==> src/rtl/convolution_coprocessor_pkg.sv <==
// convolution_coprocessor_pkg: shared state type and length helper for the index sequencer.
// Rev 1.0
`default_nettype none

package convolution_coprocessor_pkg;

   typedef enum logic [1:0] {
      IDLE = 2'd0,
      RUN  = 2'd1,
      DONE = 2'd2
   } seq_state_t;

   function automatic int unsigned conv_out_len(input int unsigned nx, input int unsigned nh);
      return nx + nh - 1;
   endfunction

endpackage

`default_nettype wire

==> src/rtl/convolution_coprocessor_nested_counter.sv <==
// convolution_coprocessor_nested_counter: (outer,inner) = (n,k) pair, inner wraps at inner_limit.
// Rev 1.0
`default_nettype none

module convolution_coprocessor_nested_counter #(
   parameter int INNER_W = 5,
   parameter int OUTER_W = 6
) (
   input  logic               clk,
   input  logic               rst,
   input  logic               clear,
   input  logic               advance,
   input  logic [INNER_W:0]   inner_limit,
   input  logic [OUTER_W-1:0] outer_limit,
   output logic [INNER_W-1:0] inner_d,
   output logic [OUTER_W-1:0] outer_d,
   output logic               inner_last,
   output logic               outer_last
);

   logic [INNER_W-1:0] inner_q;
   logic [OUTER_W-1:0] outer_q;

   assign inner_last = ({1'b0, inner_q} == (inner_limit - 1'b1));
   assign outer_last = (outer_q == (outer_limit - 1'b1));

   // Next values are exported so the owner can register outputs decoded from them.
   always_comb begin
      inner_d = inner_q;
      outer_d = outer_q;
      if (clear) begin
         inner_d = '0;
         outer_d = '0;
      end else if (advance) begin
         if (inner_last) begin
            inner_d = '0;
            outer_d = outer_q + 1'b1;
         end else begin
            inner_d = inner_q + 1'b1;
         end
      end
   end

   always_ff @(posedge clk or posedge rst) begin
      if (rst) begin
         inner_q <= '0;
         outer_q <= '0;
      end else begin
         inner_q <= inner_d;
         outer_q <= outer_d;
      end
   end

endmodule

`default_nettype wire

==> src/rtl/convolution_coprocessor_index_sequencer.sv <==
// convolution_coprocessor_index_sequencer: walks (n,k) for y[n] = sum x[k]*h[n-k] and emits addresses/flags.
// Rev 1.0
`default_nettype none

module convolution_coprocessor_index_sequencer
   import convolution_coprocessor_pkg::*;
#(
   parameter int ADDR_WIDTH = 5
) (
   input  logic                  clk,
   input  logic                  rst,
   input  logic                  start_i,
   input  logic [ADDR_WIDTH:0]   size_x_i,
   input  logic [ADDR_WIDTH:0]   size_h_i,
   input  logic                  ready_i,
   output logic                  step_valid_o,
   output logic [ADDR_WIDTH-1:0] addr_x_o,
   output logic [ADDR_WIDTH-1:0] addr_h_o,
   output logic [ADDR_WIDTH:0]   addr_y_o,
   output logic [ADDR_WIDTH+1:0] index_h_o,
   output logic                  index_h_less_than_zero_o,
   output logic                  index_h_out_of_range_o,
   output logic                  acc_clear_o,
   output logic                  y_write_o,
   output logic                  busy_o,
   output logic                  done_o
);

   localparam int SW = ADDR_WIDTH + 1;
   localparam int IW = ADDR_WIDTH + 2;
   localparam logic [SW-1:0] MAX_LEN = SW'(1) << ADDR_WIDTH;

   function automatic logic [SW-1:0] sat_len(input logic [SW-1:0] v);
      return (v > MAX_LEN) ? MAX_LEN : v;
   endfunction

   seq_state_t state_q, state_d;
   logic [SW-1:0] nx_q, nx_d, nh_q, nh_d;
   logic [SW-1:0] ny;
   logic          cnt_clear, cnt_advance, inner_last, outer_last;
   logic [ADDR_WIDTH-1:0] k_d;
   logic [SW-1:0]         n_d;

   logic                  step_valid_q, step_valid_d;
   logic [ADDR_WIDTH-1:0] addr_x_q, addr_x_d, addr_h_q, addr_h_d;
   logic [SW-1:0]         addr_y_q, addr_y_d;
   logic [IW-1:0]         index_h_q, index_h_d;
   logic                  lt0_q, lt0_d, oor_q, oor_d;
   logic                  acc_clear_q, acc_clear_d, y_write_q, y_write_d;
   logic                  busy_q, busy_d, done_q, done_d;
   logic                  run_d;

   assign ny = SW'(conv_out_len(32'(nx_q), 32'(nh_q)));

   convolution_coprocessor_nested_counter #(
      .INNER_W (ADDR_WIDTH),
      .OUTER_W (SW)
   ) u_counter (
      .clk         (clk),
      .rst         (rst),
      .clear       (cnt_clear),
      .advance     (cnt_advance),
      .inner_limit (nx_q),
      .outer_limit (ny),
      .inner_d     (k_d),
      .outer_d     (n_d),
      .inner_last  (inner_last),
      .outer_last  (outer_last)
   );

   always_comb begin
      state_d     = state_q;
      nx_d        = nx_q;
      nh_d        = nh_q;
      cnt_clear   = 1'b0;
      cnt_advance = (state_q == RUN) && ready_i;
      case (state_q)
         IDLE: begin
            if (start_i) begin
               nx_d      = sat_len(size_x_i);
               nh_d      = sat_len(size_h_i);
               cnt_clear = 1'b1;
               state_d   = ((nx_d == '0) || (nh_d == '0)) ? DONE : RUN;
            end
         end
         RUN: begin
            if (cnt_advance && inner_last && outer_last) state_d = DONE;
         end
         DONE:    state_d = IDLE;
         default: state_d = IDLE;
      endcase
   end

   // Outputs are decoded from the next (n,k) and state so every port comes straight from a flop;
   // a stall leaves (n,k) unchanged and therefore re-registers identical values.
   always_comb begin
      run_d        = (state_d == RUN);
      index_h_d    = {1'b0, n_d} - {2'b00, k_d};
      lt0_d        = index_h_d[IW-1];
      oor_d        = !lt0_d && (index_h_d >= {1'b0, nh_d});
      step_valid_d = run_d;
      addr_x_d     = run_d ? k_d : '0;
      addr_y_d     = run_d ? n_d : '0;
      addr_h_d     = (run_d && !lt0_d && !oor_d) ? index_h_d[ADDR_WIDTH-1:0] : '0;
      acc_clear_d  = run_d && (k_d == '0);
      y_write_d    = run_d && ({1'b0, k_d} == (nx_d - 1'b1));
      busy_d       = (state_d != IDLE);
      done_d       = (state_d == DONE);
      if (!run_d) begin
         index_h_d = '0;
         lt0_d     = 1'b0;
         oor_d     = 1'b0;
      end
   end

   always_ff @(posedge clk or posedge rst) begin
      if (rst) begin
         state_q      <= IDLE;
         nx_q         <= '0;
         nh_q         <= '0;
         step_valid_q <= 1'b0;
         addr_x_q     <= '0;
         addr_h_q     <= '0;
         addr_y_q     <= '0;
         index_h_q    <= '0;
         lt0_q        <= 1'b0;
         oor_q        <= 1'b0;
         acc_clear_q  <= 1'b0;
         y_write_q    <= 1'b0;
         busy_q       <= 1'b0;
         done_q       <= 1'b0;
      end else begin
         state_q      <= state_d;
         nx_q         <= nx_d;
         nh_q         <= nh_d;
         step_valid_q <= step_valid_d;
         addr_x_q     <= addr_x_d;
         addr_h_q     <= addr_h_d;
         addr_y_q     <= addr_y_d;
         index_h_q    <= index_h_d;
         lt0_q        <= lt0_d;
         oor_q        <= oor_d;
         acc_clear_q  <= acc_clear_d;
         y_write_q    <= y_write_d;
         busy_q       <= busy_d;
         done_q       <= done_d;
      end
   end

   assign step_valid_o             = step_valid_q;
   assign addr_x_o                 = addr_x_q;
   assign addr_h_o                 = addr_h_q;
   assign addr_y_o                 = addr_y_q;
   assign index_h_o                = index_h_q;
   assign index_h_less_than_zero_o = lt0_q;
   assign index_h_out_of_range_o   = oor_q;
   assign acc_clear_o              = acc_clear_q;
   assign y_write_o                = y_write_q;
   assign busy_o                   = busy_q;
   assign done_o                   = done_q;

endmodule

`default_nettype wire

==> config.mk <==
export PLATFORM = asap7
export DESIGN_NAME = convolution_coprocessor_index_sequencer
export DESIGN_NICKNAME = d
export VERILOG_FILES = /design/src/rtl/convolution_coprocessor_pkg.sv /design/src/rtl/convolution_coprocessor_nested_counter.sv /design/src/rtl/convolution_coprocessor_index_sequencer.sv
export SDC_FILE = /design/constraint.sdc
export NUM_CORES = 1
export LEC_CHECK = 0
export ABC_CLOCK_PERIOD_IN_PS = 640
export BUFFER_PORTS_ARGS = -buffer_cell BUFx2_ASAP7_75t_R
export CORE_UTILIZATION = 55
export CORNER = BC
export CTS_BUF_LIST = BUFx8_ASAP7_75t_R BUFx16f_ASAP7_75t_R
export DETAILED_ROUTE_END_ITERATION = 6
export PLACE_DENSITY = 0.77
export SYNTH_ARGS = -nofsm -noshare
export SYNTH_HDL_FRONTEND = slang
export SYNTH_HIERARCHICAL = 1
export SYNTH_MINIMUM_KEEP_SIZE = 0
export SYNTH_SLANG_ARGS = --single-unit
export TNS_END_PERCENT = 100
==> constraint.sdc <==
# times in ps, capacitances in fF
create_clock -name clk -period 640 [get_ports clk]
set_input_delay 96 -clock clk [delete_from_list [all_inputs] [get_ports clk]]
set_output_delay 96 -clock clk [all_outputs]
set_load 0.5 [all_outputs]
==> results of run 1 <==
## routing by layer
layer	vias up	global-route usage	part of all wire
M1	1298	-	-
M2	1861	0.2070	0.38
M3	237	0.1715	0.49
M4	28	0.02645	0.11
M5	0	0.01772	0.021
M6	0	0	0
M7	-	0	0
## flip-flops by register name (all words and copies together), names as in the netlist
name,count
nx_q,6
u_counter/outer_q,6
index_h_out_of_range_o,1
addr_y_o,6
u_counter/inner_q,5
addr_x_o,5
index_h_o,7
busy_o,1
addr_h_o,5
y_write_o,1
state_q,1
done_o,1
nh_q,6
acc_clear_o,1
## metrics by stage
step	area [um2]	hold slack [ps]	setup slack, ps
floorplan	51.50	49.23	175.5
global placement	55.68	55.85	166.3
detailed placement	55.68	56.14	160.1
CTS	57.10	56.38	156.5
global route	57.10	58.55	136.5
finish	57.10	56.47	153.1
## Yosys cell counts, types with 7 or more instances
master       number
INVx1            81
DFFASRHQNx1      52
AND2x2           27
AND3x1           21
AO21x1           20
XNOR2x2          17
NAND2x1          15
OR3x1            11
BUFx2            10
NOR2x1           10
OA21x2           10
OR4x1             7
XOR2x2            7
## area by class of cell
type | count | area [um2]
clock buffer | 5 | 0.8748
clock inverter | 3 | 0.5395
fill | 479 | 29.16
inverter | 82 | 3.630
multi-input combinational | 218 | 24.80
sequential | 52 | 19.71
tap | 68 | 1.983
tie | 52 | 2.274
timing repair buffer | 45 | 3.281
## worst max path at each step
stage          slack (ps)    start  cells past startpoint     endpoint
2_1_floorplan         176  nx_q[0]                     18  addr_h_o[2]
5_1_grt               136  nx_q[0]                     17  addr_h_o[1]
6_report              153  nx_q[1]                     17  addr_h_o[3]
4_1_cts               157  nx_q[0]                     18  addr_h_o[3]
3_5_place_dp          160  nx_q[0]                     18  addr_h_o[1]
3_3_place_gp          166  nx_q[0]                     18  addr_h_o[1]
## cell families after synthesis
group           after synthesis
compound gates               61
xor+xnor                     25
fa+ha+maj                    11
buf+inv                      95
flops                        52
other cells                   2
simple gates                121
==> impl_metrics.toml, run 1 <==
[outcome]
status = "completed"

[final_layout]
fin_cells = 525
utilization = 0.6619
drive_gt1_frac = 0.3260
area_growth_pct = 15.79
final_cell_mix = "INVx1, DFFASRHQNx1, TIEHIx1"
layout_commonest_cell = "INVx1"
antenna_cells = 0
layout.nets = 477

[routing]
drt_iter0_markers = 62
routed_wl_um = 911
ant_nets = 0
wl_m2_um = 343
drc = 0
drt-pass1-iter-count = 2
drt-wirelength-per-cell_um = 1.735
m3_length_um = 447
dr_total_vias = 3424
wl_m4_um = 101
avgViaCountPerCell = 6.522

[sta]
finalCriticalPeriod_ps = 486.9
timing.fmax_mhz = 2054
fin_tns_setup_ps = 0
fin_skew_ps = 3.682
drv_slew = 0
max-slew-margin-rel = 0.1927
rsz0062_at_grt = "no"
tightest_slew_ps = 258.3
finalHoldViolCount = 0
setup_viol = 0
post-route-period-util = 0.7608

[clocking]
cts_buffers = 5
cts_root_buffer = "BUFx8"
cts_hold_buf = 0
clk_pin_slew_ps = 17
cts_tree = "done"
postCtsSetupRepairBufs = 0
cts_resized = 0
clkSinkCount = 52
clk_latency_ps = 39
cts_max_level = 2
clockBufferDepth = 2

[synth]
syn-instance-count = 367
synthArstFlopShare = 1.000
synth-seq-cells = 52
yosys.area.top_type = "DFFASRHQNx1"
netlist_top_cells_area = "DFFASRHQNx1, INVx1, XNOR2x2"
synth_top_area_share = 0.3998
yosys_most_used_dff = "DFFASRHQNx1"
synth.cell_area_um2 = 49.31
ys_types = 46
synthAdderAreaFrac = 0.03666
synthXorXnorAreaFrac = 0.08161
synth-compound-area-share = 0.1461
syn_area_per_cell_um2 = 0.1344
synth_simple_gate_area_frac = 0.2386
synth_comb_area_leader = "simple AND/OR/NAND/NOR gates"
synth_warnings = 33
ys_seq_area_frac = 0.3998

[setup_path]
reg2reg_depth = 17
cp_common_cell = "INVx1"
path_cells = "INVx1 -> NOR3x1 -> AND5x1 -> OR4x1 -> AND5x2 -> XNOR2x2 -> AND2x2 -> INVx1 -> FAx1 -> INVx1 -> FAx1 -> MAJx2 -> MAJx2 -> OR2x2 -> AO21x1 -> AND3x1 -> AND3x2"
end_kind = "register"
slowest_delay_ps = 58
path_max_fanout = 8
r2r_end = "addr_h_o[3]"
crit_slowest_cell = "DFFASRHQNx1"
arrival_ps = 512
r2r-start = "nx_q[1]"
crit_buf_inv = 3
critical_path_class = "register to register"
r2r_slack_ps = 153
cp-start-kind = "register"
cp.required_ps = 665
cp_top_family = "simple AND/OR/NAND/NOR gates"

[floorplan]
initial_core_util = 0.5717
coreArea_um2 = 86.26
placementRows = 34
io-pin-count = 46
die_area_um2 = 131.5
fp.dieW_um = 11.47
die_h_um = 11.47

[placement]
placed_cells = 517
io_buffers = 45
dp_hpwl_um = 715.1
place_congestion = 0.5691

[global_route]
grt-ovfl-total = 0
grt_pass1_wl_um = 1498
grt_pass1_vias = 3096
grt_usage = 0.08643
grt_max_degree = 42

[flow_run]
max_cap_violations = 0

[hold_path]
min_to = "nx_q[4]"
whs_path_depth = 1
hold_path.class = "register to register"
min_from = "nx_q[4]"
Power of run 1 is left out: the tool's default activity adds up to more than one toggle a clock period on the data nets, which glitch-free logic cannot reach.
==> run 2: changes to the inputs <==
ABC_CLOCK_PERIOD_IN_PS = 399   (was 640)
CORE_UTILIZATION = 53   (was 55)
clock period = 399 ps   (was 640 ps; I/O delays follow)
==> run 2 against run 1 <==
Compared with the run above:
- the run now ends with negative setup slack unresolved
- critical endpoint is now y_write_o
- non-clock buffer count grew 46
- via count grew 7.0%
- first-iteration DRC count grew 47%
- critical path depth grew 4
- maximum frequency grew 14%
- hold slack lost 19 ps
- wire length grew 6.5%
- clock skew shrank 0.85 ps
==> impl_metrics.toml, run 2 (synthesis gave the netlist of run 1 again) <==
[outcome]
status = "complete, but fails checks"
violations = "negative setup slack"

[global_route]
grt_pass1_vias = 3509
grt_max_degree = 42
grt-ovfl-total = 0
grt_pass1_wl_um = 1609
grt_usage = 0.09138

[placement]
dp_hpwl_um = 784
place_congestion = 0.5617
dpl_cell_area_um2 = 59.88
io_buffers = 45

[setup_path]
r2r_end = "y_write_o"
worst-path-stages = 21
worstSetupEndpoint = "y_write_o"
cp-startpoint = "nh_q[1]"
reg2reg_depth = 21
cp-start-kind = "register"
path_max_fanout = 12
crit_slowest_cell = "DFFASRHQNx1"
slowest_delay_ps = 45
cp.required_ps = 431
r2r_slack_ps = -29
cp_common_cell = "INVx1"
crit_buf_inv = 5
r2r-start = "nh_q[1]"
path_cells = "XOR2x2 -> AOI21x1 -> FAx1 -> INVx1 -> FAx1 -> INVx1 -> FAx1 -> XNOR2x2 -> XNOR2x2 -> XNOR2x2 -> XOR2x2 -> OR4x1 -> INVx1 -> AO21x1 -> AND4x1 -> AND3x1 -> INVx1 -> AO33x2 -> BUFx6f -> OAI21x1 -> AOI211x1"
cp_top_family = "XOR/XNOR gates"
end_kind = "register"
arrival_ps = 460
critical_path_class = "register to register"

[final_layout]
drive_gt1_frac = 0.4016
layout_commonest_cell = "INVx1"
area_growth_pct = 25.34
layout.nets = 523
final_cell_mix = "INVx1, DFFASRHQNx1, TIEHIx1"
antenna_cells = 0
largest_reg_flops = 7
postLayoutCellArea_um2 = 61.80

[routing]
routed_wl_um = 970
drc = 0
dr_total_vias = 3662
drt-wirelength-per-cell_um = 1.693
ant_nets = 0
drt-pass1-iter-count = 2
avgViaCountPerCell = 6.391
drt_iter0_markers = 91

[sta]
max-slew-margin-rel = 0.1884
drv_slew = 0
tightest_slew_ps = 259.7
setup_viol = 27
finalCriticalPeriod_ps = 427.9
rsz0062_at_grt = "yes"
post-route-period-util = 1.072
timing.fmax_mhz = 2337
fin_skew_ps = 2.837
timing.final.ws_setup_ps = -28.89
finalHoldViolCount = 0

[clocking]
cts_root_buffer = "BUFx8"
cts_buffers = 5
clkSinkCount = 52
clk_pin_slew_ps = 15
cts_tree = "done"
clk_latency_ps = 38
cts_max_level = 2
clockBufferDepth = 2

[floorplan]
placementRows = 35
io-pin-count = 46
die_h_um = 11.65
initial_core_util = 0.5429
coreArea_um2 = 90.83
fp.dieW_um = 11.65
die_area_um2 = 135.6

[hold_path]
hold_path.class = "input pin to async pin"

[flow_run]
max_cap_violations = 0
## run 2: changes by cell type in the layout (fill, tap and decap cells not counted), moves of 2 or more
cell,delta
BUFx3,+44
AND2x2,-9
AND2x4,+9
INVx1,-4
INVx2,+3
BUFx6f,+2
INVx3,+2
## run 2: layer usage
layer / up-vias / track usage / wire length [um]
M1: 1389 / - / -
M4: 31 / 0.01921 / 97
M7: - / 0 / 0
M6: 0 / 0 / 0
M3: 224 / 0.1965 / 499
M5: 0 / 0.02204 / 30
M2: 2018 / 0.2062 / 342
## run 2: repair_timing
action | 4_1_cts | 5_1_grt
resized for setup | 9 | 4
pin swaps | 15 | 6
setup buffers | 3 | 1
endpoints found under the setup margin | 27 | 27
hold buffers | 0 | 0
## run 2: stage by stage
step | worst slack [ps] | std cells | TNS (ps) | utilization | hold WS, ps
global route | -44.50 | 573 | -1089 | 0.6804 | 39.21
floorplan | -40.89 | 417 | -777.4 | - | 49.26
detailed placement | -35.46 | 561 | -871.1 | 0.6592 | 59.59
global placement | -28.89 | 561 | -703.0 | 0.6592 | 59.22
finish | -28.89 | 573 | -686.7 | 0.6804 | 37.91
CTS | -31.36 | 572 | -772.7 | 0.6783 | 38.34
## run 2: cell type report
type,instances,area [um2]
fillers,496,29.03
repair buffers,91,7.421
clock buffers,5,0.8748
inverters,82,3.747
multi-input cells,218,25.52
well taps,70,2.041
tie cells,52,2.274
clock inverters,3,0.2187
flip-flops and latches,52,19.71
## run 2: worst min path at each step
stage                         start  slack [ps]  cells after the start                    to
5_1_grt                         rst          39                      2  u_counter/inner_q[0]
2_1_floorplan  u_counter/outer_q[3]          49                      1  u_counter/outer_q[3]
3_3_place_gp                nh_q[4]          59                      2               nh_q[4]
3_5_place_dp                nx_q[4]          60                      2               nx_q[4]
6_report                        rst          38                      2  u_counter/inner_q[1]
4_1_cts                         rst          38                      2  u_counter/inner_q[1]
Power of run 2 is left out for the same reason.
==> run 3: changes to the inputs <==
MAX_ROUTING_LAYER = M5   (was default)
RECOVER_POWER = 50   (was default)
==> run 3 against run 2 <==
Compared with the run above:
- the run still ends with negative setup slack unresolved
- via count shrank 1.0%
- register-to-register slack lost 3 ps
- highest routed layer unchanged
- count of clock-buffer cells in the layout is the same
- clock skew is 0.27 ps lower
==> impl_metrics.toml, run 3 (synthesis gave the netlist of run 1 again) <==
[sta]
timing.final.ws_setup_ps = -32.06
max-slew-margin-rel = 0.1659
finalCriticalPeriod_ps = 431.1
post-route-period-util = 1.080
rsz0062_at_grt = "yes"
finalHoldViolCount = 0
drv_slew = 0
fin_skew_ps = 2.567
timing.fmax_mhz = 2320
tightest_slew_ps = 266.9
setup_viol = 27

[setup_path]
path_max_fanout = 6
cp.required_ps = 431
cp-start-kind = "register"
critical_path_class = "register to register"
cp-startpoint = "nh_q[1]"
r2r-start = "nh_q[1]"
arrival_ps = 463
end_kind = "register"

[routing]
routed_wl_um = 971
dr_total_vias = 3624
wl_m4_um = 95
m3_length_um = 503
drc = 0
drt_iter0_markers = 87
drt-pass1-iter-count = 4
avgViaCountPerCell = 6.303
ant_nets = 0
drt-wirelength-per-cell_um = 1.689
top_layer_used = "M5"
wl_m2_um = 348

[global_route]
grt-ovfl-total = 0
grt_usage = 0.1197
grt_max_degree = 42
grt_pass1_wl_um = 1618
grt_pass1_vias = 3508

[final_layout]
fillCellCount = 469
final_cell_mix = "INVx1, DFFASRHQNx1, TIEHIx1"
area_growth_pct = 26.11
largest_reg_flops = 7
antenna_cells = 0
layout_commonest_cell = "INVx1"
layout.nets = 525
drive_gt1_frac = 0.4020

[placement]
dp_hpwl_um = 790.5
place_congestion = 0.6309
io_buffers = 45
place_ws_ps = -37.12

[clocking]
clockBufferDepth = 2
clk_latency_ps = 38
clkSinkCount = 52
cts_buffers = 5
cts_max_level = 2
cts_hold_buf = 0
clk_pin_slew_ps = 17
cts_tree = "done"
cts_root_buffer = "BUFx8"

[floorplan]
die_area_um2 = 135.6
die_h_um = 11.65
coreArea_um2 = 90.83
placementRows = 35
io-pin-count = 46
initial_core_util = 0.5429
fp.dieW_um = 11.65

[hold_path]
hold_path.class = "input pin to async pin"

[flow_run]
max_cap_violations = 0

[outcome]
violations = "negative setup slack"
status = "complete, but fails checks"
==> run 3: per-stage QoR <==
| step | setup TNS, ps | area [um2] | instances | hold slack (ps) | util |
|---|---|---|---|---|---|
| after floorplan | -777.4 | 52.07 | 417 | 49.26 | - |
| after global placement | -705.0 | 59.88 | 561 | 59.21 | 0.6592 |
| after detailed placement | -920.3 | 59.88 | 561 | 59.16 | 0.6592 |
| after CTS | -819.0 | 61.92 | 573 | 38.63 | 0.6817 |
| after global routing | -1093 | 62.18 | 575 | 38.83 | 0.6846 |
| final | -775.8 | 62.18 | 575 | 36.63 | 0.6846 |
==> run 3: final timing paths <==
path	endpoint	slack, ps	cells past startpoint
setup / recovery	y_write_o	-32	21
hold reg to reg	nh_q[3]	60	2
min in group clk	nh_q[5]	44	2
hold / removal	u_counter/outer_q[1]	37	2
setup reg to reg	y_write_o	-32	21
max in group asynchronous	y_write_o	267	2
==> run 3: repair_timing <==
action	CTS	global route
setup endpoints to repair	27	27
gates cloned	1	0
gates resized for setup	13	4
pin swaps	19	8
setup buffers	3	2
hold endpoints to repair	0	0
==> run 3: per-layer routing <==
layer / global-route usage / vias to the layer above
M1: - / 1393
M2: 0.2045 / 1990
M3: 0.2015 / 211
M4: 0.02069 / 30
M5: 0.01806 / 0
M6: - / 0
M7: - / -
==> run 3: area by class of cell <==
class / count / area [um2] / area share
clock inverters: 3 / 0.2187 / 0.003517
inverters: 82 / 3.747 / 0.06026
flip-flops and latches: 52 / 19.71 / 0.3170
well taps: 70 / 2.041 / 0.03283
multi-input cells: 218 / 25.73 / 0.4138
repair buffers: 93 / 7.582 / 0.1219
tie cells: 52 / 2.274 / 0.03658
clock buffers: 5 / 0.8748 / 0.01407
==> run 3: critical path, cell delays in order, from the launching register on <==
cell and delay [ps]:
DFFASRHQNx1 45, XOR2x2 30, AOI21x1 11, FAx1 18, INVx1 12, FAx1 16, INVx1 13, FAx1 19
XNOR2x2 28, XNOR2x2 21, XNOR2x2 25, XOR2x2 19, OR4x1 26, INVx1 6, AO21x1 11, AND4x1 21
AND3x1 21, INVx1 6, AO33x2 38, BUFx6f 20, OAI21x1 7, AOI211x1 8
Power of run 3 is left out for the same reason.
